$ cat src/rtl/coherence_bus_ctrl.sv
// Two-cache snooping coherence bus controller: arbitrates writebacks and
// coherence transactions, sequences snoops, cache-to-cache and memory block moves.
module coherence_bus_ctrl #(
  parameter int CPUS = 2
) (
  input  logic                   CLK,
  input  logic                   nRST,
  input  logic [CPUS-1:0]        ccif_dREN,
  input  logic [CPUS-1:0]        ccif_dWEN,
  input  logic [CPUS-1:0][31:0]  ccif_daddr,
  input  logic [CPUS-1:0][31:0]  ccif_dstore,
  input  logic [CPUS-1:0]        ccif_cctrans,
  input  logic [CPUS-1:0]        ccif_ccwrite,
  input  logic [CPUS-1:0]        ccif_halt,
  input  logic [CPUS-1:0]        ccif_flushed,
  output logic [CPUS-1:0]        ccif_dwait,
  output logic [CPUS-1:0][31:0]  ccif_dload,
  output logic [CPUS-1:0]        ccif_ccwait,
  output logic [CPUS-1:0]        ccif_ccinv,
  output logic [CPUS-1:0][31:0]  ccif_ccsnoopaddr,
  output logic                   dREN,
  output logic                   dWEN,
  output logic [31:0]            daddr,
  output logic [31:0]            dstore,
  input  logic                   dwait,
  input  logic [31:0]            dload
);

  localparam logic [3:0] IDLE  = 4'd0;
  localparam logic [3:0] GRANT = 4'd1;
  localparam logic [3:0] SNOOP = 4'd2;
  localparam logic [3:0] C2C0  = 4'd3;
  localparam logic [3:0] C2C1  = 4'd4;
  localparam logic [3:0] MEM0  = 4'd5;
  localparam logic [3:0] MEM1  = 4'd6;
  localparam logic [3:0] WB0   = 4'd7;
  localparam logic [3:0] WB1   = 4'd8;
  localparam logic [3:0] UPG   = 4'd9;

  logic [3:0]      state, state_nxt;
  logic            ptr;       // round-robin owner: wins ties
  logic            req_q;     // requester R
  logic            snp_q;     // snooper S
  logic [CPUS-1:0] wb_req, cc_req, pend, cand;
  logic            grant_wb, win, xfer_done;

  // Halt is deliberately ignored: a halted core still arbitrates and is snooped.
  logic halt_unused;
  assign halt_unused = ^ccif_halt;

  // A flushed cache has written everything back and must not start traffic.
  assign wb_req = ccif_dWEN & ~ccif_flushed;
  assign cc_req = ccif_cctrans & ~ccif_flushed;
  assign pend   = wb_req | cc_req;

  always_comb begin
    grant_wb = |wb_req;
    cand     = grant_wb ? wb_req : cc_req;
    win      = cand[ptr] ? ptr : ~ptr;
  end

  // NOTE: every variable assigned in an always_comb gets a default at the top,
  // otherwise the untouched paths infer latches.
  always_comb begin
    state_nxt = state;
    xfer_done = 1'b0;
    case (state)
      IDLE:  if (|pend) state_nxt = GRANT;
      GRANT: begin
        if (!(|cand))
          state_nxt = IDLE;
        else if (grant_wb)
          state_nxt = WB0;
        else if (ccif_cctrans[win] & ccif_ccwrite[win] & ~ccif_dREN[win])
          state_nxt = UPG;
        else
          state_nxt = SNOOP;
      end
      SNOOP: begin
        if (ccif_flushed[snp_q])
          state_nxt = MEM0;
        else if (ccif_cctrans[snp_q])
          state_nxt = ccif_ccwrite[snp_q] ? C2C0 : MEM0;
      end
      C2C0:  if (!dwait) state_nxt = C2C1;
      MEM0:  if (!dwait) state_nxt = MEM1;
      WB0:   if (!dwait) state_nxt = WB1;
      C2C1, MEM1, WB1: begin
        if (!dwait) begin
          state_nxt = IDLE;
          xfer_done = 1'b1;
        end
      end
      UPG: begin
        state_nxt = IDLE;
        xfer_done = 1'b1;
      end
      default: state_nxt = IDLE;
    endcase
  end

  // NOTE: sequential state uses non-blocking assignments so every register
  // samples pre-edge values regardless of statement order.
  always_ff @(posedge CLK or negedge nRST) begin
    if (!nRST) begin
      state <= IDLE;
      ptr   <= 1'b0;
      req_q <= 1'b0;
      snp_q <= 1'b0;
    end else begin
      state <= state_nxt;
      if (state == GRANT && (|cand)) begin
        req_q <= win;
        snp_q <= ~win;
      end
      if (xfer_done) ptr <= ~req_q;
    end
  end

  // Outputs are decoded from the registered state, so reset forces the idle
  // values combinationally in the same cycle nRST falls.
  always_comb begin
    ccif_dwait       = '1;
    ccif_dload       = '0;
    ccif_ccwait      = '0;
    ccif_ccinv       = '0;
    ccif_ccsnoopaddr = '0;
    dREN             = 1'b0;
    dWEN             = 1'b0;
    daddr            = '0;
    dstore           = '0;
    case (state)
      SNOOP: begin
        ccif_ccwait[snp_q]      = 1'b1;
        ccif_ccinv[snp_q]       = ccif_ccwrite[req_q];
        ccif_ccsnoopaddr[snp_q] = ccif_daddr[req_q];
      end
      C2C0, C2C1: begin
        // Modified data goes to the requester and to memory in one transfer.
        dWEN                = 1'b1;
        daddr               = ccif_daddr[snp_q];
        dstore              = ccif_dstore[snp_q];
        ccif_dload[req_q]   = ccif_dstore[snp_q];
        ccif_ccwait[snp_q]  = 1'b1;
        ccif_dwait[req_q]   = dwait;
        ccif_dwait[snp_q]   = dwait;
      end
      MEM0, MEM1: begin
        dREN              = 1'b1;
        daddr             = ccif_daddr[req_q];
        ccif_dload[req_q] = dload;
        ccif_dwait[req_q] = dwait;
      end
      WB0, WB1: begin
        dWEN              = 1'b1;
        daddr             = ccif_daddr[req_q];
        dstore            = ccif_dstore[req_q];
        ccif_dwait[req_q] = dwait;
      end
      UPG: begin
        ccif_ccwait[snp_q]      = 1'b1;
        ccif_ccinv[snp_q]       = 1'b1;
        ccif_ccsnoopaddr[snp_q] = ccif_daddr[req_q];
        ccif_dwait[req_q]       = 1'b0;
      end
      default: ;
    endcase
  end

endmodule

$ cat config.mk
export PLATFORM = ihp-sg13g2
export DESIGN_NAME = coherence_bus_ctrl
export DESIGN_NICKNAME = d
export VERILOG_FILES = /design/src/rtl/coherence_bus_ctrl.sv
export SDC_FILE = /design/constraint.sdc
export NUM_CORES = 1
export LEC_CHECK = 0
export ABC_AREA = 1
export BUFFER_PORTS_ARGS = -buffer_cell sg13g2_buf_2
export CAP_MARGIN = 20
export CORE_ASPECT_RATIO = 0.9
export CORE_MARGIN = 25
export CORE_UTILIZATION = 44
export CTS_BUF_LIST = sg13g2_buf_16
export CTS_CLUSTER_DIAMETER = 200
export DETAILED_ROUTE_END_ITERATION = 10
export GPL_TIMING_DRIVEN = 0
export PLACE_DENSITY = 0.84
export SYNTH_ARGS = -nofsm -noshare
export SYNTH_HDL_FRONTEND = slang
export SYNTH_SLANG_ARGS = --single-unit
$ cat constraint.sdc
create_clock -name CLK -period 1.56 [get_ports CLK]
set_clock_uncertainty 0.2 [all_clocks]
set_input_delay 0.234 -clock CLK [delete_from_list [all_inputs] [get_ports CLK]]
set_output_delay 0.234 -clock CLK [all_outputs]
set_load 0.1 [all_outputs]
==> flow_summary.yaml, run 1 <==
yosys:
  yosys.area.top_type: "o21ai_1"
  syn_area_per_cell_sq_um: 8.39
  ys_ff_latch: 7
  synthTopCellsByCount: "nand2_1 (246), o21ai_1 (234), nor2_1 (114), inv_1 (111), nor2_2 (34)"
  synthCells: 868
  synth.net_count: 1043
  ys.flop_type: "dfrbpq_1"
  synth_cell_types: 21
  synth_area_sq_um: 7280
  synthTopCellsByArea: "o21ai_1 (29%), nand2_1 (25%), nor2_1 (11%)"
  yosysSeqAreaShare_pct: 4.71
  yosysTopAreaCellShare_pct: 29.2
  yosysMostFrequentCell: "nand2_1"
  yosysWarnings: 1
clock_network:
  cts_setup_buffers: 40
  holdBufCountCts: 0
  numCtsBuffers: 3
  ctsResizeCount: 539
  cts.sinks: 7
  htree_levels: 1
  root_buffer: "buf_16"
  clockBufferDepth: 2
place:
  numPortBuffers: 372
  place_congestion: 0.664
  dp_hpwl_mm: 33.5
outcome:
  haltStage: "clock tree synthesis"
  error: "[ERROR DPL-0038] Utilization greater than 100%, impossible to legalize"
  status: "did not finish"
die:
  rows: 31
  initial_core_util_pct: 46.1
  die_w_microns: 186
  die_h_microns: 172
  ios: 375
logic make-up after synthesis:
family | after synthesis | share of synthesized area (%)
and+or+nand+nor | 436 | 47.2
AOI/OAI and AO/OA | 243 | 30.3
buffers and inverters | 182 | 17.8
DFF | 7 | 4.71
per-stage QoR:
stage / std cells / setup slack, ps / cell area [sq um] / TNS [ps] / hold WS [ps]
2_1_floorplan: 868 / -379 / 7790 / -21250 / 102
3_3_place_gp: 1240 / -123 / 11200 / -9310 / 125
3_5_place_dp: 1300 / -494 / 11600 / -62590 / 139
==> inputs of run 2 (changes only) <==
- CORE_ASPECT_RATIO: 0.9 -> default
- CORE_UTILIZATION: 44 -> 30
- CTS_BUF_LIST: sg13g2_buf_16 -> default
- CTS_CLUSTER_DIAMETER: 200 -> default
- PLACE_DENSITY: 0.84 -> default
- PLACE_DENSITY_LB_ADDON: default -> 0.15
==> run 2 against run 1 <==
  * The flow now finishes, with violations (setup timing)
  * Synthesized area unchanged
  * Synthesized cell count unchanged
==> flow_summary.yaml, run 2 <==
detailed_routing:
  routed-wl-metal4_mm: 3.27
  wl_metal2_mm: 23.4
  first_pass_iters: 5
  drt.antenna.violating_nets: 0
  drt-total-wl_mm: 45.2
  drc: 0
  avgRoutedWirePerCell_microns: 32.7
  drtIter0Drc: 751
  vias: 8046
  route.metal3.wl_mm: 18.5
  vias_per_cell: 5.82
critical_path:
  worst_setup_path_end_kind: "output pin"
  cp_data_required_time_ps: 1130
  ff2ff_setup_slack_ps: 110
  cpPeakStageDelay_ps: 190
  worstSetupPathType: "register to output pin"
  critPathTopFamily: "buffers and inverters"
  path_common_cell: "nand2_2"
  cp_slowest_cell: "dfrbpq_2"
  crit_start: "state[3]"
  rr_startpoint: "state[3]"
  r2r_cells: 13
  timing.rr.end: "state[3]"
  worst_setup_path_start_kind: "register"
  worstPathArrival_ps: 1390
  worst-path-stages: 14
  endpoint: "ccif_ccsnoopaddr[34]"
  crit_chain: "inv_4 > nand2_2 > buf_2 > nor2_2 > buf_2 > nand2_2 > nand2_2 > buf_2 > nand2_2 > buf_8 > buf_16 > buf_16 > nor2_2 > buf_8"
  crit_fanout: 8
  worst-path-buf-inv: 8
yosys:
  yosysWarnings: 1
  yosysSeqAreaShare_pct: 4.71
  ys.flop_type: "dfrbpq_1"
  synth.net_count: 1043
  yosys.area_share.simple_pct: 47.2
  synth_area_sq_um: 7280
  synthTopCellsByArea: "o21ai_1 (29%), nand2_1 (25%), nor2_1 (11%)"
  synthCells: 868
  syn_area_per_cell_sq_um: 8.39
  synth_xor_area_share_pct: 0
  synth_comb_area_leader: "simple AND/OR/NAND/NOR gates"
  yosys.area.top_type: "o21ai_1"
  yosysMostFrequentCell: "nand2_1"
  synth_mux_area_share_pct: 0
  ys_ff_latch: 7
  synth-compound-area-share_pct: 30.3
  synth_cell_types: 21
  synthTopCellsByCount: "nand2_1 (246), o21ai_1 (234), nor2_1 (114), inv_1 (111), nor2_2 (34)"
  yosysTopAreaCellShare_pct: 29.2
die:
  initial_core_util_pct: 31.1
  num_tap_cells: 0
  dieArea_sq_um: 42300
  die_h_microns: 206
  core_sq_um: 23400
  die_w_microns: 206
  rows: 40
  ios: 375
clock_network:
  clockBufferDepth: 2
  numCtsBuffers: 3
  htree_levels: 1
  holdBufCountCts: 0
  clkLatencyLatePin_ps: 120
  clk_pin_slew_worst_paths_ps: 20
  cts.sinks: 7
  cts_tree: "built"
  root_buffer: "buf_8"
outcome:
  violations: "setup timing"
  status: "complete, but fails checks"
finish:
  multi_input_area_sq_um: 6100
  final_common_cell: "buf_8"
  largest_reg_flops: 4
  fillers: 1064
  seq_area_sq_um: 352
  design_area_sq_um: 17300
  antenna_cells: 0
  regMostFlops: "state"
  area_growth_pct: 137
  layout_common_cells: "buf_8 (249), o21ai_1 (234), nand2_1 (232)"
  layout.nets: 1559
  drive_gt1_share_pct: 51.1
place:
  numPortBuffers: 372
  dp_hpwl_mm: 33.9
  place_congestion: 0.630
  dpl_cell_area_sq_um: 11600
sta:
  period_share_pct: 117
  setup_ws_ps: -265
  slew_violations: 0
  hold-worst-slack_ps: 126
  rsz0062_at_grt: "yes"
  finalSetupTns_ps: -32620
  post-route-min-period_ps: 1830
  relSlewSlack_pct: 91.0
  setup_viol: 199
  drv_fanout: 0
  finalHoldViolCount: 0
  worstMarginPinSlew_ps: 226
  fmax_ghz: 0.548
power_and_ir_drop:
  p_int_mw: 7.57
  switching_share_pct: 59.5
  power_mw: 18.7
  ir_drop_v: 0.0147
  switchingPower_mw: 11.1
  powerDensity_nw_per_um2: 1080
  clock_power_share_pct: 1.0
  comb_power_share_pct: 96.6
  power_leakage_nw: 651
  pwr-share-seq_pct: 2.4
global_route:
  grt_usage_pct: 12.8
  grt_max_degree: 9
  grt_first_pass_wirelength_mm: 60.4
  antenna_found_initial: 0
  grt_pass1_vias: 7404
  grt_overflow_total: 0
worst_hold_path:
  hold_class: "register to register"
job:
  drv_cap: 0
-- run 2: cell counts after synthesis --
Identical to the previous run, type by type.
-- run 2: cell type report --
type / count / area share, %
clock buffer: 3 / 0.409
sequential: 7 / 2.04
timing repair buffer: 513 / 50.6
clock inverter: 1 / 0.0315
multi-input combinational: 679 / 35.3
buffer: 60 / 7.43
inverter: 120 / 4.18
-- run 2: worst min path at each step --
stage             start  endpoint  cells after the start
2_1_floorplan  state[3]  state[3]                      2
3_3_place_gp   state[3]  state[3]                      2
3_5_place_dp   state[3]  state[3]                      2
4_1_cts        state[3]  state[3]                      2
5_1_grt        state[3]  state[3]                      2
6_report       state[1]  state[1]                      2
-- run 2: through the flow --
| step | std cells | util, % | setup slack, ps |
|---|---|---|---|
| 2_1_floorplan | 868 | - | -379 |
| 3_3_place_gp | 1240 | 47.6 | -152 |
| 3_5_place_dp | 1300 | 49.5 | -478 |
| 4_1_cts | 1361 | 70.2 | -192 |
| 5_1_grt | 1383 | 73.7 | -337 |
| 6_report | 1383 | 73.7 | -265 |
-- run 2: repair_timing --
action / in CTS / in global routing
setup buffers: 60 / 36
setup endpoints to repair: 199 / 202
resized for setup: 594 / 66
pin swaps: 60 / 58
-- run 2: power by group through the flow --
stage | clock (mW) | combinational (mW) | sequential, mW
6_report | 0.193 | 18.1 | 0.440
5_1_grt | 0.206 | 18.7 | 0.449
4_1_cts | 0.196 | 17.0 | 0.432
3_5_place_dp | 0 | 12.5 | 0.422
3_3_place_gp | 0 | 12.1 | 0.420
2_1_floorplan | 0 | 9.55 | 0.411
-- run 2: routing by layer --
layer | GRT usage [%] | up-vias | part of all wire, %
Metal4 | 0.157 | 10 | 7.2
Metal2 | 33.5 | 3853 | 52
Metal3 | 19.3 | 435 | 41
Metal1 | - | 3748 | -
Metal5 | 0 | - | 0.057
-- run 2: cell families (layout without fill, tap and decap cells) --
logic type,count (synthesis),count (layout)
AND/OR/NAND/NOR,436,436
buffers and inverters,182,697
AO/OA/AOI/OAI,243,243
flip-flops,7,7
-- run 2: tightest hold or removal path, cell delays in order, from the launching register on --
cell	delay [ps]
dfrbpq_2	210
nor2_2	50
a21oi_1	30
Note: power is estimated with default switching activity, not from simulation.
